===== src/rtl/counter_mode_sched.sv =====
// counter_mode_sched: runs an external 3-bit counter through N binary wraps then M gray wraps,
// checking that every count follows its predecessor in the active code order.
module counter_mode_sched #(
  parameter int PASS_W = 4
) (
  input  logic              clk,
  input  logic              reset,
  input  logic              start,
  input  logic              abort,
  input  logic [PASS_W-1:0] bin_passes,
  input  logic [PASS_W-1:0] gray_passes,
  input  logic [2:0]        count,
  output logic              cnt_reset,
  output logic              cnt_mode,
  output logic              busy,
  output logic              done,
  output logic              err,
  output logic [PASS_W-1:0] pass_cnt
);
  typedef enum logic [2:0] {IDLE, BIN_RUN, SWITCH, GRAY_RUN, DONE} state_t;
  state_t            r_state, w_next;
  logic [PASS_W-1:0] r_bin, r_gray, r_pass, w_pass_inc;
  logic [2:0]        r_count_q, w_gbin, w_ginc, w_succ;
  logic              r_err, r_run_d, w_run, w_gray, w_accept, w_wrap, w_bad;

  assign w_gray     = r_state == GRAY_RUN;
  assign w_run      = r_state == BIN_RUN || w_gray;
  assign w_accept   = r_state == IDLE && start;
  assign w_wrap     = w_run && count == 3'b000 && r_count_q == (w_gray ? 3'b100 : 3'b111);
  assign w_pass_inc = r_pass + PASS_W'(1);
  // gray successor: decode to binary, increment, re-encode
  assign w_gbin     = {r_count_q[2], ^r_count_q[2:1], ^r_count_q};
  assign w_ginc     = w_gbin + 3'd1;
  assign w_succ     = w_gray ? (w_ginc ^ (w_ginc >> 1)) : r_count_q + 3'd1;
  // the first run cycle still sees the held 000, so it is not checked
  assign w_bad      = w_run && r_run_d && !abort && count != w_succ;
  assign err        = r_err;
  assign pass_cnt   = r_pass;

  always_ff @(posedge clk or posedge reset)
    if (reset) begin
      r_state   <= IDLE;
      r_count_q <= 3'b000;
      r_bin     <= '0;
      r_gray    <= '0;
      r_pass    <= '0;
      r_err     <= 1'b0;
      r_run_d   <= 1'b0;
    end else begin
      r_state   <= w_next;
      r_count_q <= count;
      r_run_d   <= w_run;
      if (w_accept) begin
        r_bin  <= bin_passes;
        r_gray <= gray_passes;
      end
      r_pass <= (w_accept || (r_state == SWITCH && !abort)) ? '0 :
                (w_wrap && !abort) ? w_pass_inc : r_pass;
      r_err  <= w_accept ? 1'b0 : r_err | w_bad;
    end

  always_comb begin
    w_next = r_state;
    case (r_state)
      IDLE:     if (start) w_next = bin_passes != '0 ? BIN_RUN : gray_passes != '0 ? SWITCH : DONE;
      BIN_RUN:  w_next = abort ? IDLE : (w_wrap && w_pass_inc == r_bin) ? SWITCH : BIN_RUN;
      SWITCH:   w_next = abort ? IDLE : r_gray != '0 ? GRAY_RUN : DONE;
      GRAY_RUN: w_next = abort ? IDLE : (w_wrap && w_pass_inc == r_gray) ? DONE : GRAY_RUN;
      default:  w_next = IDLE;
    endcase
  end

  always_comb begin
    cnt_reset = r_state == IDLE || r_state == SWITCH || r_state == DONE;
    cnt_mode  = r_state == SWITCH || w_gray;
    busy      = r_state != IDLE;
    done      = r_state == DONE;
  end
endmodule


===== config.mk =====
export PLATFORM = ihp-sg13g2
export DESIGN_NAME = counter_mode_sched
export DESIGN_NICKNAME = d
export VERILOG_FILES = /design/src/rtl/counter_mode_sched.sv
export SDC_FILE = /design/constraint.sdc
export NUM_CORES = 1
export LEC_CHECK = 0
export BUFFER_PORTS_ARGS = -buffer_cell sg13g2_buf_2
export CORE_MARGIN = 22
export CORE_UTILIZATION = 54
export CTS_CLUSTER_SIZE = 6
export DETAILED_ROUTE_END_ITERATION = 12
export PLACE_DENSITY_LB_ADDON = 0.25
export SYNTH_ARGS = -nofsm -noshare
export SYNTH_HDL_FRONTEND = slang
export SYNTH_SLANG_ARGS = --single-unit

===== constraint.sdc =====
create_clock -name clk -period 1.45 [get_ports clk]
set_input_delay 0.145 -clock clk [delete_from_list [all_inputs] [get_ports clk]]
set_output_delay 0.145 -clock clk [all_outputs]
set_load 0.005 [all_outputs]

**Yosys cells after proc, flatten, opt, wreduce, memory -nomap -nowiden**

Cells that the tools add are included.

- Output and inout bits: 9
- Memories kept: 0
- Logic and storage cells: 61
- Memory bits (writable): 0
- ROM bits: 0
- Input bits: 15
- Register bits after elaboration: 20
- Latch bits: 0

- $add $sub $neg: 3
- Reductions and logical operators: 25
- Magnitude comparators: 0
- Shifts and indexed selects: 0
- Eq/ne operators: 9
- Div/mod/pow operators: 0
- Muxes and demuxes: 15
- Bitwise operators: 2
- Multiply operators: 0

Operator list:

| operator | count |
|---|---|
| $mux 3 | 8 |
| $pmux 3 s4 | 1 |
| $reduce_bool 4->1 | 3 |
| $logic_and 1x1->1 | 10 |
| $eq 4x4->1 | 2 |
| $mux 4 | 2 |
| $add 3x1->3 const B | 2 |
| $eq 3x2->1 const B | 2 |
| $logic_not 3->1 | 2 |
| $mux 2 | 3 |
| $logic_or 1x1->1 | 5 |
| $add 4x1->4 const B | 1 |
| $eq 3x1->1 const B | 1 |
| $eq 3x3->1 | 1 |
| $eq 3x3->1 const B | 1 |
| $ne 3x3->1 | 1 |
| $reduce_bool 3->1 | 1 |
| $reduce_xor 3->1 | 1 |
| $xor 3x2->3 | 1 |
| $ne 2x2->1 const B | 1 |
| $reduce_bool 2->1 | 1 |
| $reduce_xor 2->1 | 1 |
| $logic_not 1->1 | 1 |
| $mux 1 | 1 |
| $or 1x1->1 | 1 |

**Depth between registers and ports, before layout**

Gate-level depths: netlist (run 1).

- Word-level depth: 8
- Mapped depth: 7
- Gate-level depth less buffers: 5

**Least setup slack after synthesis (run 1)**

No wires, ideal clock.

- Path type: reg2reg
- From: register r_state[2]
- To: register r_pass[3] (netlist: pass_cnt[3])
- Path buffers: 1
- Period minus slack after synthesis: 1,052 ps
- Setup slack: 398 ps
- Required time: 1,331 ps
- Cell stages (with the launch flop): 7
- Arrival: 933 ps
- Library setup time: 119 ps
- Cell sequence: dfrbpq_1 > nand2b_2 > nor4_2 > nand3b_1 > buf_4 > mux2_1 > a21o_1

- Word-level cells in the longest chain between the ends: 6
- Elaborated cells between the ends (all ways): 15
- Those cells by class: eq/ne (4); mux (2); reduce/logical (9)

RTL lines:

| element | line | source |
|---|---|---|
| start, declared | 21 | `state_t r_state, w_next;` |
| start signal, assigned | 50 | `r_state <= w_next;` |
| $eq 3x2->1 / $eq 3x1->1 (equally long branches) | 26, 27 |  |
| $mux 2 / $logic_or 1x1->1 (equally long branches) | 29, 27 |  |
| $eq 3x3->1 / $logic_and 1x1->1 (equally long branches) | 29 | `assign w_wrap = w_run && count == 3'b000 && r_count_q == (w_gray ? 3'b100 : 3'b111);` |
| $logic_and 1x1->1 | 29 |  |
| $logic_and 1x1->1 | 58 | `(w_wrap && !abort) ? w_pass_inc : r_pass;` |
| $reduce_bool 2->1 (no line) | - |  |
| end signal, assigned | 57 | `r_pass <= (w_accept \|\| (r_state == SWITCH && !abort)) ? '0 :` |
| end, declared | 22 | `logic [PASS_W-1:0] r_bin, r_gray, r_pass, w_pass_inc;` |

Parallel ways exist; a longest one is shown, timed or not.
A chain may end at the register's enable or synchronous reset.

**Final worst setup path (run 1)**

- From: register r_state[0]
- To: register r_pass[2] (netlist: pass_cnt[2])

Same word-level chain as after synthesis.

==> results of run 1 <==
[kinds of logic after synthesis]
logic type      Yosys count  share of synthesized area, %
simple gates             61                          26.1
compound gates           22                          9.97
flops                    20                          41.8
buf+inv                  15                          5.72
mux                      14                          10.8
xor+xnor                  9                          5.57
[metrics by stage]
step | cell area [sq um] | power, W | hold slack [ns] | worst slack, ns | std cells
floorplan | 2350 | 0.00138 | 0.177 | 0.398 | 141
global placement | 2550 | 0.00150 | 0.260 | 0.229 | 169
detailed placement | 2550 | 0.00152 | 0.259 | 0.224 | 169
CTS | 2590 | 0.00169 | 0.0491 | 0.190 | 174
global route | 2590 | 0.00177 | 0.0279 | 0.110 | 174
finish | 2590 | 0.00168 | 0.0567 | 0.192 | 174
[registers in the layout (all words and copies together) (netlist names)]
name	count
err	1
pass_cnt	4
r_bin	4
r_count_q	3
r_gray	4
r_run_d	1
r_state	3
[metal layers]
| metal | wire (microns) | global-route usage [%] | up-vias |
|---|---|---|---|
| Metal3 | 1900 | 8.00 | 24 |
| Metal1 | - | - | 584 |
| Metal5 | 0 | 0 | - |
| Metal2 | 2260 | 13.1 | 498 |
| Metal4 | 113 | 0 | 0 |
[where the power goes]
part	total [W]	internal, W	switching [W]
logic	0.000456	0.000251	0.000204
clock network	0.000181	0.0000686	0.000112
registers	0.00105	0.000956	0.0000888
total	0.00168	0.00128	0.000405
[area by class of cell]
| class | instances | area, sq um |
|---|---|---|
| timing repair buffer | 33 | 281 |
| clock buffer | 5 | 45.4 |
| inverter | 10 | 54.4 |
| multi-input combinational | 106 | 1230 |
| sequential | 20 | 980 |
| fill | 238 | 1630 |
[worst paths after layout]
kind | start | to | slack [ns] | depth (start not counted)
worst min-delay path | count[0] | r_count_q[0]$_DFF_PP0_ | 0.06 | 1
min in group asynchronous | reset | err$_DFF_PP0_ | 0.32 | 2
worst min register to register | err$_DFF_PP0_ | err$_DFF_PP0_ | 0.31 | 2
worst max-delay path | r_state[0]$_DFFE_PP0P_ | pass_cnt[2]$_DFFE_PP0P_ | 0.19 | 6
max in group asynchronous | reset | r_gray[3]$_DFFE_PP0P_ | 0.91 | 3
worst max register to register | r_state[0]$_DFFE_PP0P_ | pass_cnt[2]$_DFFE_PP0P_ | 0.19 | 6
[layout by cell type, fill, tap and decap left out]
cell type / instances
a21o_1: 5
a21oi_1: 8
a221oi_1: 2
a22oi_1: 3
and2_1: 2
and3_1: 2
and4_1: 2
buf_1: 10
buf_2: 28
dfrbpq_1: 20
inv_1: 10
mux2_1: 14
nand2_1: 4
nand2_2: 1
nand2b_1: 8
nand2b_2: 2
nand3_1: 6
nand3b_1: 3
nand4_1: 2
nor2_1: 5
nor2b_1: 8
nor3_1: 7
nor4_1: 5
nor4_2: 1
o21ai_1: 4
or2_1: 1
or3_1: 1
or4_1: 1
xnor2_1: 5
xor2_1: 4
==> results.md, run 1 <==
- Remaining routing DRC violations: 0
- Post_cts resized: 0
- Layout Nets: 191
- Status: complete, no violations
- Crit-path max FO: 8
- Total negative slack: 0 ns
- Register area share after synthesis: 41.8%
- Req. time, crit path: 1.53 ns
- CTS Hold Bufs: 0
- Initial antenna violation count: 0
- Final WL: 4280 microns
- Area Overhead vs Synth: 10.5%
- Die H: 110 microns
- Htree depth: 2
- Vias/cell: 6.36
- Post-synthesis register bit count: 20
- Core area: 0.00423 sq mm
- HPWL after DPL: 3460 microns
- Post-CTS Setup Inserts: 0
- Die W: 110 microns
- Vias in the first global route: 1126
- DRT antenna net count: 0
- Pre-antenna DRT Iters: 4
- Critical path, cell by cell: nand2b_2 -> nor4_2 -> nand3b_1 -> buf_1 -> mux2_1 -> a21o_1
- Area of the mapped netlist: 0.00235 sq mm
- Synth top area share: 41.8%
- Clock Tree Root: buf_2
- IO Port Bufs: 23
- Synth cell count leaders: dfrbpq_1 (20), mux2_1 (14), inv_1 (10)
- Total CTS buffers: 5
- # IOs: 24
- Max-fanout violation count: 0
- Starting Density: 55.5%
- Min Tclk post-route: 1.26 ns
- Final Hold Viols: 0
- Fin Clk Skew: 0.00880 ns
- # rows: 17
- Syn Inst Count: 141
- Ys Warns: 1
- Total track usage: 5.11%
- Average cell area after synthesis: 16.6 sq um
- CP max stage delay: 0.28 ns
- Max stage delay cell, worst path: dfrbpq_1
- Hold Path Class: primary input to register
- Gpl congestion: 0.497
- CTS sink cnt: 20
- CP Launch Type: register
- Syn nets: 156
- Critical path class: register to register
- Final Util: 61.4%
- Clock buffer depth: 2
- Routed vias: 1106
- CP bufs+invs: 1
- Post-synth top area cell: dfrbpq_1
- Synth area leaders: dfrbpq_1 (42%), mux2_1 (11%), a21oi_1 (3.1%), nand2b_1 (3.1%), nor2b_1 (3.1%)
- Max IR drop VDD: 0.00400 V
- Max-Cap Viols: 0
- Tap Count: 0
- CP Capture Type: register
- Static Leak: 112 nW
- Later-pin clock latency in the skew report: 0.19 ns
- Cell with the most instances after synthesis: dfrbpq_1
- Worst-path clk slew: 0.06 ns
- Cell family with the largest share of critical-path delay: simple AND/OR/NAND/NOR gates
- Top_reg_cell synth: dfrbpq_1
- Wirelength per Cell: 24.6 microns
- Slew margin rel.: 86.8%
- Final Setup Violations: 0
- Worst path arrival time: 1.33 ns
- PD cells: 648 mW/mm^2
- Die ar.: 0.0121 sq mm
- RSZ-0062 raised after global routing: false
- Final cycle utilization of the critical path: 86.7%
- CTS tree: built
- Share of layout cells above drive strength 1: 18.4%
- Antenna diode count: 0
- DRT iter0 DRCs: 75
- F_max: 795 MHz
- First-pass GRT wire length: 6770 microns
- Largest net degree at the start of global routing: 9
- Synth unique cells: 31
- Worst slew pin tran: 0.332 ns
- Slew Viols, Final: 0
- Total grt overflow: 0
Note: power is estimated with default switching activity, not from simulation.
==> run 2, diff against run 1 <==
- PLACE_DENSITY: default -> 0.78
- PLACE_DENSITY_LB_ADDON: 0.25 -> default
==> results.md, run 2 (synthesis results as in run 1) <==
- Layout Nets: 191 (unchanged)
- Cell total after placement: 169 (unchanged)
- Remaining routing DRC violations: 0 (unchanged)
- Post_cts resized: 0 (unchanged)
- IO Port Bufs: 23 (unchanged)
- Worst-path clk slew: 0.06 ns (about the same)
- Total track usage: 5.31% (+0.21 points)
- Final instance area: 0.00259 sq mm (unchanged)
- Final Setup Violations: 0 (unchanged)
- Area Overhead vs Synth: 10.5% (unchanged)
- Largest net degree at the start of global routing: 9 (unchanged)
- Max-Cap Viols: 0 (unchanged)
- Tap Count: 0 (unchanged)
- Total grt overflow: 0 (unchanged)
- Worst path arrival time: 1.33 ns (about the same)
- Final cell count without fillers: 174 (unchanged)
- Most frequent cells in the layout: buf_2 (28), dfrbpq_1 (20), mux2_1 (14)
- Status: complete, no violations
- Clock buffer depth: 2 (unchanged)
- Vias/cell: 6.57 (+3.3%)
- WHS Path Cells: 1 (unchanged)
- DRT antenna net count: 0 (unchanged)
- Die ar.: 0.0121 sq mm (unchanged)
- F_max: 806 MHz (+1.4%)
- CP Launch Type: register
- Max-fanout violation count: 0 (unchanged)
- CP Capture Type: register
- Vias in the first global route: 1138 (+1.1%)
- RSZ-0062 raised after global routing: false
- Fillers: 241 (+1.3%)
- Most common cell after layout, fill and taps aside: buf_2
- Slew margin rel.: 89.8% (+3.0 points)
- CTS tree: built
- Slew Viols, Final: 0 (unchanged)
- CTS Hold Bufs: 0 (unchanged)
- Fin Clk Skew: 0.00858 ns (-0.000219 ns)
- # IOs: 24 (unchanged)
- # rows: 17 (unchanged)
- Min Tclk post-route: 1.24 ns (-0.0173 ns)
- Later-pin clock latency in the skew report: 0.20 ns (about the same)
- Total negative slack: 0 ns (unchanged)
- PD cells: 657 mW/mm^2 (+1.3%)
- Die H: 110 microns (unchanged)
- DRT iter0 DRCs: 47 (-37%)
- Req. time, crit path: 1.54 ns (about the same)
- Routed vias: 1143 (+3.3%)
- CTS sink cnt: 20 (unchanged)
- Share of layout cells above drive strength 1: 18.4% (unchanged)
- Final cycle utilization of the critical path: 85.5% (-1.2 points)
- Die W: 110 microns (unchanged)
- HPWL after DPL: 3430 microns (-0.91%)
- First-pass GRT wire length: 7100 microns (+4.9%)
- Pre-antenna DRT Iters: 4 (unchanged)
- Crit-path max FO: 8 (unchanged)
- Hold Path Class: primary input to register
- Gpl congestion: 0.512 (+3.0%)
- Final Hold Viols: 0 (unchanged)
- Static Leak: 111 nW (-0.71%)
- Max IR drop VDD: 0.00390 V (-2.5%)
- Post-CTS Setup Inserts: 0 (unchanged)
- Wirelength per Cell: 25.1 microns (+2.0%)
- Worst slew pin tran: 0.256 ns (-0.0764 ns)
- Dpl cell area: 0.00255 sq mm (unchanged)
- Initial antenna violation count: 0 (unchanged)
- Core area: 0.00423 sq mm (unchanged)
- Tightest hold margin: 0.0519 ns (-0.00477 ns)
- Clock Tree Root: buf_2
- Antenna diode count: 0 (unchanged)
- Starting Density: 55.5% (unchanged)
- Final WL: 4360 microns (+2.0%)
- Htree depth: 2 (unchanged)
- Worst-case reg-to-reg path depth: 6 (unchanged)
- Critical path class: register to register
- Total CTS buffers: 5 (unchanged)
## run 2: cell counts in the layout (fill, tap and decap cells not counted)
No cell type changed its count.
## run 2: area by class of cell
| type | instances | area [sq um] | area share [%] |
|---|---|---|---|
| timing repair buffer | 33 | 281 | 10.8 |
| inverter | 10 | 54.4 | 2.10 |
| multi-input combinational | 106 | 1230 | 47.5 |
| sequential | 20 | 980 | 37.8 |
| clock buffer | 5 | 45.4 | 1.75 |
## run 2: where the power goes
part | internal, W | switching [W] | total (W)
logic | 0.000255 | 0.000217 | 0.000472
registers | 0.000956 | 0.0000902 | 0.00105
clock network | 0.0000686 | 0.000116 | 0.000184
total | 0.00128 | 0.000423 | 0.00170
## run 2: final timing paths
kind,slack [ns],start,to
max,0.21,r_state[0]$_DFFE_PP0P_,pass_cnt[2]$_DFFE_PP0P_
min,0.05,count[0],r_count_q[0]$_DFF_PP0_
max reg2reg,0.21,r_state[0]$_DFFE_PP0P_,pass_cnt[2]$_DFFE_PP0P_
min reg2reg,0.31,r_run_d$_DFF_PP0_,err$_DFF_PP0_
max in group asynchronous,0.90,reset,r_count_q[2]$_DFF_PP0_
min in group asynchronous,0.24,reset,pass_cnt[0]$_DFFE_PP0P_
## run 2: metrics by stage
step	worst slack [ns]	power, W	utilization [%]
after floorplan	0.398	0.00138	-
after global placement	0.282	0.00150	60.3
after detailed placement	0.239	0.00152	60.3
after CTS	0.226	0.00171	61.4
after global routing	0.125	0.00178	61.4
final	0.210	0.00170	61.4
## run 2: routing by layer
metal | vias to the layer above | wire length [microns] | global-route usage (%)
Metal4 | 0 | 85 | 0
Metal5 | - | 0 | 0
Metal1 | 584 | - | -
Metal2 | 533 | 2360 | 14.1
Metal3 | 26 | 1920 | 7.97
## run 2: worst max-delay path, cell delays in order, from the launching register on
cell      delay (ns)
dfrbpq_1        0.27
nand2b_2        0.11
nor4_2          0.20
nand3b_1        0.12
buf_1           0.17
mux2_1          0.17
a21o_1          0.10
==> run 3, diff against run 2 <==
- clock period: 1.45 -> 1.35 ns (I/O delays scaled with it)
==> results.md, run 3 (synthesis results as in run 1) <==
- Status: complete, no violations
- Htree depth: 2 (unchanged)
- Final Setup Violations: 0 (unchanged)
- Final WL: 4280 microns (-1.9%)
- Metal2 Resource Use GR: 13.3% (-0.76 points)
- Antenna diode count: 0 (unchanged)
- Most common cell after layout, fill and taps aside: buf_2
- Worst-path clk slew: 0.07 ns (about the same)
- Post-CTS Setup Inserts: 0 (unchanged)
- Net Sw Frac: 24.4% (-0.46 points)
- Total negative slack: 0 ns (unchanged)
- Largest net degree at the start of global routing: 9 (unchanged)
- CTS Hold Bufs: 0 (unchanged)
- RSZ-0062 raised after global routing: false
- Cell family with the largest share of critical-path delay: simple AND/OR/NAND/NOR gates
- CTS tree: built
- Slew margin rel.: 90.6% (+0.83 points)
- # rows: 17 (unchanged)
- Post_cts resized: 0 (unchanged)
- Metal3 routed wirelength: 1860 microns (-2.8%)
- Routed vias: 1109 (-3.0%)
- Max-Cap Viols: 0 (unchanged)
- CP Launch Type: register
- Internal power: 0.00137 W (+7.4%)
- Post-layout power: 0.00182 W (+6.7%)
- First-pass GRT wire length: 6880 microns (-3.0%)
- PD cells: 701 mW/mm^2 (+6.7%)
- Dpl cell area: 0.00255 sq mm (unchanged)
- Tap Count: 0 (unchanged)
- R2r setup slk: 0.09 ns (-0.12 ns)
- Clock power frac: 10.8% (about the same)
- WL Metal2: 2320 microns (-1.7%)
- Max stage delay cell, worst path: dfrbpq_1
- Seq pwr share: 61.7% (+0.3 points)
- Die W: 110 microns (unchanged)
- Clock buffer depth: 2 (unchanged)
- Final Hold Viols: 0 (unchanged)
- Metal3 Resource Use GR: 7.85% (-0.12 points)
- Req. time, crit path: 1.42 ns (-0.12 ns)
- Min Tclk post-route: 1.26 ns (+0.0172 ns)
- Core area: 0.00423 sq mm (unchanged)
- Gpl congestion: 0.513 (+0.27%)
- Starting Density: 55.5% (unchanged)
- Final instance area: 0.00259 sq mm (unchanged)
- Total CTS buffers: 5 (unchanged)
- Busiest metal layer after global routing: Metal2
- Clock Tree Root: buf_2
- Max IR drop VDD: 0.00390 V (about the same)
- Critical path, cell by cell: nand2b_2 -> nor4_2 -> nand3b_1 -> buf_1 -> mux2_1 -> a21o_1
- Total grt overflow: 0 (unchanged)
- Most frequent cells in the layout: buf_2 (28), dfrbpq_1 (20), mux2_1 (14)
- Cell total after placement: 169 (unchanged)
- Share of layout cells above drive strength 1: 18.4% (unchanged)
- Vias in the first global route: 1106 (-2.8%)
- Die ar.: 0.0121 sq mm (unchanged)
- Initial antenna violation count: 0 (unchanged)
- IO Port Bufs: 23 (unchanged)
- Final cell count without fillers: 174 (unchanged)
- Crit-path max FO: 8 (unchanged)
- Fin Clk Skew: 0.00998 ns (+0.00140 ns)
- Die H: 110 microns (unchanged)
- DRT antenna net count: 0 (unchanged)
- Wirelength per Cell: 24.6 microns (-1.9%)
- Max-fanout violation count: 0 (unchanged)
- DRT iter0 DRCs: 79 (+68%)
- CTS sink cnt: 20 (unchanged)
- Slew Viols, Final: 0 (unchanged)
- Area Overhead vs Synth: 10.5% (unchanged)
- CP bufs+invs: 1 (unchanged)
- Static Leak: 116 nW (+3.9%)
- Switch Pwr: 0.000443 W (+4.8%)
- CP max stage delay: 0.27 ns (about the same)
- F_max: 795 MHz (-1.4%)
- Logic pwr share: 27.5% (-0.2 points)
- Worst path arrival time: 1.33 ns (about the same)
- CP Capture Type: register
- Critical path class: register to register
- Pre-antenna DRT Iters: 4 (unchanged)
- Worst slew pin tran: 0.235 ns (-0.0207 ns)
- Hold Path Class: primary input to register
- Remaining routing DRC violations: 0 (unchanged)
- Final cycle utilization of the critical path: 93.1% (+7.6 points)
- GR Layer Usage Metal4: 0% (unchanged)
- Total track usage: 5.12% (-0.20 points)
- # IOs: 24 (unchanged)
- Later-pin clock latency in the skew report: 0.19 ns (about the same)
- HPWL after DPL: 3410 microns (-0.70%)
- Metal4 wire length: 94 microns (+11%)
- Vias/cell: 6.37 (-3.0%)
- Layout Nets: 191 (unchanged)
## run 3: cell counts in the layout (fill, tap and decap cells not counted)
Identical to the previous run, type by type.
## run 3: power groups by stage
stage	Clock (W)	Sequential [W]	Combinational (W)
detailed placement	0	0.00114	0.000493
floorplan	0	0.00111	0.000378
finish	0.000196	0.00112	0.000499
global placement	0	0.00113	0.000486
CTS	0.000202	0.00113	0.000500
global route	0.000220	0.00114	0.000551
## run 3: cell type report
| type | count | area, sq um |
|---|---|---|
| Sequential cell | 20 | 980 |
| Timing Repair Buffer | 33 | 281 |
| Multi-Input combinational cell | 106 | 1230 |
| Clock buffer | 5 | 45.4 |
| Inverter | 10 | 54.4 |
| Fill cell | 223 | 1630 |
## run 3: through the flow
stage	setup WS [ns]	hold slack, ns	util, %
after floorplan	0.298	0.167	-
after global placement	0.191	0.250	60.3
after detailed placement	0.135	0.248	60.3
after CTS	0.0955	0.0370	61.4
after global routing	0.0131	0.0246	61.4
final	0.0926	0.0440	61.4
## run 3: final timing paths
path | start | end | depth (start not counted)
max in group asynchronous | reset | pass_cnt[2]$_DFFE_PP0P_ | 3
hold reg to reg | r_run_d$_DFF_PP0_ | err$_DFF_PP0_ | 2
hold / removal | count[0] | r_count_q[0]$_DFF_PP0_ | 1
setup reg to reg | r_state[0]$_DFFE_PP0P_ | pass_cnt[2]$_DFFE_PP0P_ | 6
setup / recovery | r_state[0]$_DFFE_PP0P_ | pass_cnt[2]$_DFFE_PP0P_ | 6
min in group asynchronous | reset | r_bin[2]$_DFFE_PP0P_ | 2
## run 3: metal layers
| metal | vias to the layer above | part of all wire [%] |
|---|---|---|
| Metal4 | 0 | 2.2 |
| Metal3 | 22 | 44 |
| Metal2 | 503 | 54 |
| Metal5 | - | 0 |
| Metal1 | 584 | - |
## run 3: worst register-to-register path, delay by kind of cell (launching register included)
kind            cells  stage delay [ns]
compound gates      1             0.10
simple gates        3             0.43
mux                 1             0.17
flops               1             0.27
buf+inv             1             0.17
